File: src/rtl/pmp_pkg.sv
// rtl/pmp_pkg.sv - shared types and cfg field positions for the PMP scan controller
package pmp_pkg;

    localparam int CFG_R    = 0;
    localparam int CFG_W    = 1;
    localparam int CFG_X    = 2;
    localparam int CFG_A_LO = 3;
    localparam int CFG_A_HI = 4;
    localparam int CFG_L    = 7;

    typedef enum logic [1:0] {OFF = 2'd0, TOR = 2'd1, NA4 = 2'd2, NAPOT = 2'd3} a_mode_e;
    typedef enum logic [1:0] {ACC_R = 2'd0, ACC_W = 2'd1, ACC_X = 2'd2} acc_e;
    typedef enum logic [1:0] {IDLE = 2'd0, SCAN = 2'd1, RESP = 2'd2} state_e;

    // W without R is reserved, so write permission also requires R
    function automatic logic perm_bit(input logic [7:0] cfg, input logic [1:0] typ);
        logic p;
        case (typ)
            2'd0:    p = cfg[CFG_R];
            2'd1:    p = cfg[CFG_W] & cfg[CFG_R];
            2'd2:    p = cfg[CFG_X];
            default: p = 1'b0;
        endcase
        return p;
    endfunction

endpackage

File: src/rtl/pmp_addr_match.sv
// rtl/pmp_addr_match.sv - combinational address match for one PMP entry
module pmp_addr_match
    import pmp_pkg::*;
(
    input  logic [31:2] addr,
    input  logic [31:0] pmpaddr_cur,
    input  logic [31:0] pmpaddr_prev,
    input  a_mode_e     a_mode,
    output logic        match
);

    logic [29:0] a;
    logic [29:0] p;
    logic [29:0] lo;
    logic [29:0] ones_mask;
    logic        unused_hi;

    assign a         = addr;
    assign p         = pmpaddr_cur[29:0];
    assign lo        = pmpaddr_prev[29:0];
    // Trailing-ones run of p plus the first zero above it; all ones when p is all ones
    assign ones_mask = p ^ (p + 30'd1);
    assign unused_hi = ^{pmpaddr_cur[31:30], pmpaddr_prev[31:30]};

    always_comb begin
        match = 1'b0;
        case (a_mode)
            TOR:     match = (a >= lo) && (a < p);
            NA4:     match = (a == p);
            NAPOT:   match = (((a ^ p) & ~ones_mask) == 30'd0);
            default: match = 1'b0;
        endcase
    end

endmodule

File: src/rtl/pmp_scan_ctrl.sv
// rtl/pmp_scan_ctrl.sv - serial PMP checker: one entry per cycle, lowest match wins
module pmp_scan_ctrl
    import pmp_pkg::*;
#(
    parameter int NUM_ENTRIES = 16,
    parameter int IDX_W       = $clog2(NUM_ENTRIES)
) (
    input  logic                     clk,
    input  logic                     rst_n,
    input  logic                     req_valid,
    output logic                     req_ready,
    input  logic [31:0]              req_addr,
    input  logic [1:0]               req_type,
    input  logic                     req_mmode,
    input  logic [8*NUM_ENTRIES-1:0] pmpcfg_i,
    input  logic [32*NUM_ENTRIES-1:0] pmpaddr_i,
    output logic                     resp_valid,
    input  logic                     resp_ready,
    output logic                     resp_allow,
    output logic                     resp_hit,
    output logic [IDX_W-1:0]         resp_idx
);

    state_e             state_q, state_d;
    logic [IDX_W-1:0]   idx_q, idx_d;
    logic [29:0]        addr_q, addr_d;
    logic [1:0]         type_q, type_d;
    logic               mmode_q, mmode_d;
    logic               allow_q, allow_d;
    logic               hit_q, hit_d;
    logic [IDX_W-1:0]   ridx_q, ridx_d;

    logic [31:0]        addr_arr [NUM_ENTRIES];
    logic [7:0]         cfg_arr  [NUM_ENTRIES];
    logic [31:0]        prev_addr;
    logic [7:0]         cfg_cur;
    logic               match;
    logic               unused_lsb;

    always_comb begin
        for (int i = 0; i < NUM_ENTRIES; i++) begin
            addr_arr[i] = pmpaddr_i[32*i +: 32];
            cfg_arr[i]  = pmpcfg_i[8*i +: 8];
        end
    end

    // Entry 0 of a TOR range starts at address 0
    assign prev_addr  = (idx_q == '0) ? 32'd0 : addr_arr[idx_q - IDX_W'(1)];
    assign cfg_cur    = cfg_arr[idx_q];
    assign unused_lsb = ^req_addr[1:0];

    pmp_addr_match u_match (
        .addr         (addr_q),
        .pmpaddr_cur  (addr_arr[idx_q]),
        .pmpaddr_prev (prev_addr),
        .a_mode       (a_mode_e'(cfg_cur[CFG_A_HI:CFG_A_LO])),
        .match        (match)
    );

    always_comb begin
        state_d = state_q;
        idx_d   = idx_q;
        addr_d  = addr_q;
        type_d  = type_q;
        mmode_d = mmode_q;
        allow_d = allow_q;
        hit_d   = hit_q;
        ridx_d  = ridx_q;
        case (state_q)
            IDLE: begin
                if (req_valid) begin
                    addr_d  = req_addr[31:2];
                    type_d  = req_type;
                    mmode_d = req_mmode;
                    idx_d   = '0;
                    state_d = SCAN;
                end
            end
            SCAN: begin
                if (match) begin
                    hit_d   = 1'b1;
                    ridx_d  = idx_q;
                    allow_d = perm_bit(cfg_cur, type_q) | (mmode_q & ~cfg_cur[CFG_L]);
                    state_d = RESP;
                end else if (idx_q == IDX_W'(NUM_ENTRIES - 1)) begin
                    hit_d   = 1'b0;
                    ridx_d  = '0;
                    allow_d = mmode_q;
                    state_d = RESP;
                end else begin
                    idx_d = idx_q + IDX_W'(1);
                end
            end
            RESP: begin
                if (resp_ready) begin
                    state_d = IDLE;
                end
            end
            default: state_d = IDLE;
        endcase
    end

    always_ff @(posedge clk) begin
        if (!rst_n) begin
            state_q <= IDLE;
            idx_q   <= '0;
            addr_q  <= '0;
            type_q  <= '0;
            mmode_q <= 1'b0;
            allow_q <= 1'b0;
            hit_q   <= 1'b0;
            ridx_q  <= '0;
        end else begin
            state_q <= state_d;
            idx_q   <= idx_d;
            addr_q  <= addr_d;
            type_q  <= type_d;
            mmode_q <= mmode_d;
            allow_q <= allow_d;
            hit_q   <= hit_d;
            ridx_q  <= ridx_d;
        end
    end

    assign req_ready  = (state_q == IDLE);
    assign resp_valid = (state_q == RESP);
    assign resp_allow = allow_q;
    assign resp_hit   = hit_q;
    assign resp_idx   = ridx_q;

endmodule

File: config.mk
export PLATFORM = ihp-sg13g2
export DESIGN_NAME = pmp_scan_ctrl
export DESIGN_NICKNAME = d
export VERILOG_FILES = /design/src/rtl/pmp_pkg.sv /design/src/rtl/pmp_addr_match.sv /design/src/rtl/pmp_scan_ctrl.sv
export SDC_FILE = /design/constraint.sdc
export NUM_CORES = 1
export LEC_CHECK = 0
export ABC_AREA = 1
export BUFFER_PORTS_ARGS = -buffer_cell sg13g2_buf_4
export CORE_MARGIN = 22
export CORE_UTILIZATION = 51
export CTS_BUF_LIST = sg13g2_buf_4 sg13g2_buf_8
export DETAILED_ROUTE_END_ITERATION = 8
export GPL_TIMING_DRIVEN = 0
export PLACE_DENSITY_LB_ADDON = 0.05
export SETUP_SLACK_MARGIN = 0.4
export SYNTH_ARGS = -nofsm -noshare
export SYNTH_HDL_FRONTEND = slang
export SYNTH_SLANG_ARGS = --single-unit
File: constraint.sdc
create_clock -name clk -period 3.5 [get_ports clk]
set_input_delay 0 -clock clk [delete_from_list [all_inputs] [get_ports clk]]
set_output_delay 0 -clock clk [all_outputs]
set_load 0.03 [all_outputs]
==> results.rst <==
.. list-table::
   :header-rows: 1

   * - Metric
     - Value
   * - Combinational fraction of design power
     - 0.844
   * - Final cycle utilization of the critical path
     - 1.12
   * - Remaining number of nets flagged by the antenna check after routing
     - 0
   * - Cell count after synthesis
     - 2,200
   * - Worst slew pin tran
     - 0.401 ns
   * - FP Rows
     - 54
   * - Vias per Instance
     - 8.48
   * - Final core utilization
     - 0.875
   * - Length of the first detailed-routing pass in iterations
     - 9
   * - Clock Latency Late Sink
     - 0.19 ns
   * - Post-layout nets
     - 3,843
   * - Final setup vio count
     - 12
   * - Slowest cell on crit path
     - sg13g2_nand3b_1
   * - Largest area contributor in the synthesized netlist
     - sg13g2_nand2_1
   * - Count of maximum capacitance violations
     - 0
   * - Metal2 wire length
     - 47,900 um
   * - Area growth from synthesis to layout
     - 70.0%
   * - Net Sw Frac
     - 0.529
   * - Number of buffers inserted for hold repair after clock tree synthesis
     - 0
   * - Layout cell share with drive strength beyond 1
     - 0.328
   * - Unrepaired setup endpoints after global routing
     - true
   * - Tapcell count
     - 0
   * - Grt ovf
     - 0
   * - Final routed DRC violation total
     - 18
   * - Initial cell density of the core
     - 0.515
   * - Type of element capturing the critical path
     - flop
   * - Setup skew after layout
     - 0.00823 ns
   * - Result of the run
     - finished, violations left
   * - DIE AREA
     - 0.0624 mm2
   * - Initial antenna violation count
     - 0
   * - Clock transition time at the flip-flop clock pins of the worst setup and hold paths
     - 0.03 ns
   * - Final hold viol count
     - 0
   * - Floorplan die height
     - 250 um
   * - Non-filler cells, final
     - 3,165
   * - Achievable Freq
     - 256 MHz
   * - Portion of total power attributed to sequential cells
     - 0.109
   * - Largest fanout on the critical path
     - 8
   * - Clock group share of total power
     - 0.046
   * - Routed Metal4 length
     - 38,600 um
   * - Failing checks
     - DRC, setup timing
   * - Standby leakage power
     - 0.802 uW
   * - Placer's final routability congestion estimate
     - 0.680
   * - Total detailed-routing wirelength
     - 155,000 um
   * - Minimum clock period
     - 3.91 ns
   * - Vias after detailed routing
     - 26,827
   * - Clock tree from TritonCTS
     - done
   * - GR peak layer
     - Metal2
   * - Inserted Clock Buffers
     - 9
   * - Worst slew margin relative to its limit
     - 0.840
   * - Number of inserted filler cells in the final layout
     - 1,303
   * - Wire length on Metal3
     - 54,000 um
   * - Number of I/O port buffers
     - 619
   * - Metal3 usage in global routing
     - 0.430
   * - Clock tree buffer depth
     - 2
   * - Startpoint Class
     - flop
   * - Number of synthesized register bits
     - 45
   * - HPWL after detailed placement
     - 113,000 um
   * - H-tree depth
     - 3
   * - Starting DRC count in detailed routing
     - 5,697
   * - Core outline area
     - 0.0419 mm2
   * - Post-synthesis instance area
     - 0.0216 mm2
   * - Vias in the first global route
     - 22,508
   * - Most common cell in the synthesized netlist
     - sg13g2_nand2_1
   * - Worst Slack Setup Final
     - -0.406 ns
   * - Power per cell area
     - 200 mW/mm2
   * - Slew Limit Fails
     - 0
   * - Maximum number of pins on one net before global-route repair
     - 9
   * - Global-route wire length before repair
     - 198,000 um
   * - Synthesized area divided by synthesized cell count
     - 9.82 um2
   * - Crit Path Category
     - flop to flop
   * - Library cell used as clock root buffer
     - sg13g2_buf_8
   * - Wire per inst
     - 49.0 um
   * - Post-Route Setup TNS
     - -4.16 ns
   * - Post-synth cell types
     - 34
   * - Number of instances in the placed design
     - 3,040
   * - Internal cell power
     - 3460 uW
   * - Metal2 Resource Use GR
     - 0.592
   * - Slowest Stage Delay on Critical Path
     - 0.26 ns
   * - Sequential-to-total area share from yosys stat
     - 0.102
   * - Total Power
     - 7360 uW
   * - Die X
     - 250 um
   * - Worst voltage drop across the vdd grid
     - 6450 uV
   * - CP startpoint
     - idx_q[1]
   * - Pins over their fanout limit
     - 0
   * - Min-Delay Startpoint
     - req_addr[14]
   * - Top post-synthesis cells by count
     - sg13g2_nand2_1 (393), sg13g2_nand3_1 (249), sg13g2_nor2_1 (213)
   * - Clock sink count
     - 45
   * - Worst reg2reg startpoint
     - idx_q[1]
   * - Overall Global Routing Usage
     - 0.297
   * - Sequential cell area
     - 0.00221 mm2
   * - Metal4 routing resource usage after global routing
     - 0.165
   * - Net switching power figure
     - 3890 uW
   * - Number of antenna cells inserted
     - 0
   * - Area share of the largest cell type after synthesis
     - 0.132
   * - Top-level port count
     - 687
   * - Crit path DAT
     - 3.97 ns
   * - Post-DP Area
     - 0.0322 mm2
   * - Endpoint required time on the critical path
     - 3.57 ns
   * - Ranking of synthesized cells by area
     - sg13g2_nand2_1 (13%), sg13g2_nand3_1 (10%), sg13g2_dfrbpq_1 (10%), sg13g2_a22oi_1 (9.9%), sg13g2_a21oi_1 (8.8%)
   * - Area taken by multi-input logic gates
     - 0.0162 mm2
   * - Class of the tightest hold or removal check
     - input pin to flop
   * - Yosys synthesis warning count
     - 1
   * - Summed area of non-filler cells in the final layout
     - 0.0367 mm2
   * - Most used DFF post-synth
     - sg13g2_dfrbpq_1
[worst max-delay path: cells and delay by family (launching register included)]
family	cells	cell delay, ns
AOI/OAI and AO/OA	2	0.20
buffers and inverters	13	1.94
and+or+nand+nor	14	1.37
DFF	1	0.19
[metal layers]
layer / share of wire / vias up
Metal1: - / 9592
Metal4: 0.25 / 1787
Metal3: 0.35 / 4365
Metal2: 0.31 / 11083
Metal5: 0.093 / -
[what timing repair did]
action                                 in CTS  in global routing
setup endpoints to repair                  12                 12
pin swaps                                  78                 43
resized for setup                         483                 35
endpoints found under the hold margin       0                  0
setup buffers                              92                 21
[power groups by stage]
stage	clock, uW	combinational (uW)	sequential [uW]
after detailed placement	0	4380	806
final	340	6210	804
after CTS	336	5340	800
after floorplan	0	2480	801
after global routing	354	6170	807
after global placement	0	4000	805
[final timing paths]
| kind | slack, ns | cells after the start | to |
|---|---|---|---|
| setup / recovery | -0.41 | 29 | resp_idx[3] |
| hold / removal | 0.02 | 3 | addr_q[12] |
| setup reg to reg | -0.41 | 29 | resp_idx[3] |
| hold reg to reg | 0.32 | 2 | mmode_q |
[logic make-up (layout without fill, tap and decap cells)]
group                  after synthesis  in the layout  share of synthesized area
AO/OA/AOI/OAI                      656            656                      0.301
flip-flops                          45             45                      0.102
other                                1             45                   0.000336
AND/OR/NAND/NOR                   1098           1098                      0.425
XOR/XNOR                            13             13                    0.00874
buffers and inverters              387           1308                      0.163
[cell type report]
class / instances / area share
multi-input combinational: 1767 / 0.442
timing repair buffer: 909 / 0.366
buffer: 192 / 0.0870
sequential: 45 / 0.0601
inverter: 195 / 0.0305
tie: 45 / 0.00890
clock buffer: 9 / 0.00578
clock inverter: 3 / 0.000445
[placed cells by master, fill, tap and decap left out, types with 43 or more instances in the layout]
cell,synthesis,layout
sg13g2_dfrbpq_1,45,44
sg13g2_nand4_1,52,52
sg13g2_a21oi_1,210,198
sg13g2_tiehi,1,45
sg13g2_o21ai_1,209,209
sg13g2_buf_16,6,53
sg13g2_nand2_1,393,363
sg13g2_inv_1,187,187
sg13g2_nand3_1,249,249
sg13g2_buf_4,44,704
sg13g2_a22oi_1,198,198
sg13g2_nand2_2,13,43
sg13g2_buf_8,21,91
sg13g2_buf_2,69,86
sg13g2_nand2b_1,56,56
sg13g2_nor2_1,213,203
sg13g2_buf_1,52,176
[sequential cells by signal, summed over array words and instances, names as in the netlist]
name        count
type_q          2
idx_q           4
state_q         2
addr_q         30
mmode_q         1
resp_hit        1
resp_allow      1
resp_idx        4
[metrics by stage]
step / setup WS [ns] / hold slack (ns)
2_1_floorplan: 0.984 / 0.138
3_5_place_dp: -2.25 / 0.212
4_1_cts: 0.125 / 0.0152
5_1_grt: -0.308 / 0.0171
3_3_place_gp: 0.123 / 0.207
6_report: -0.406 / 0.0200
No activity file was read; power rests on OpenSTA's default activity.
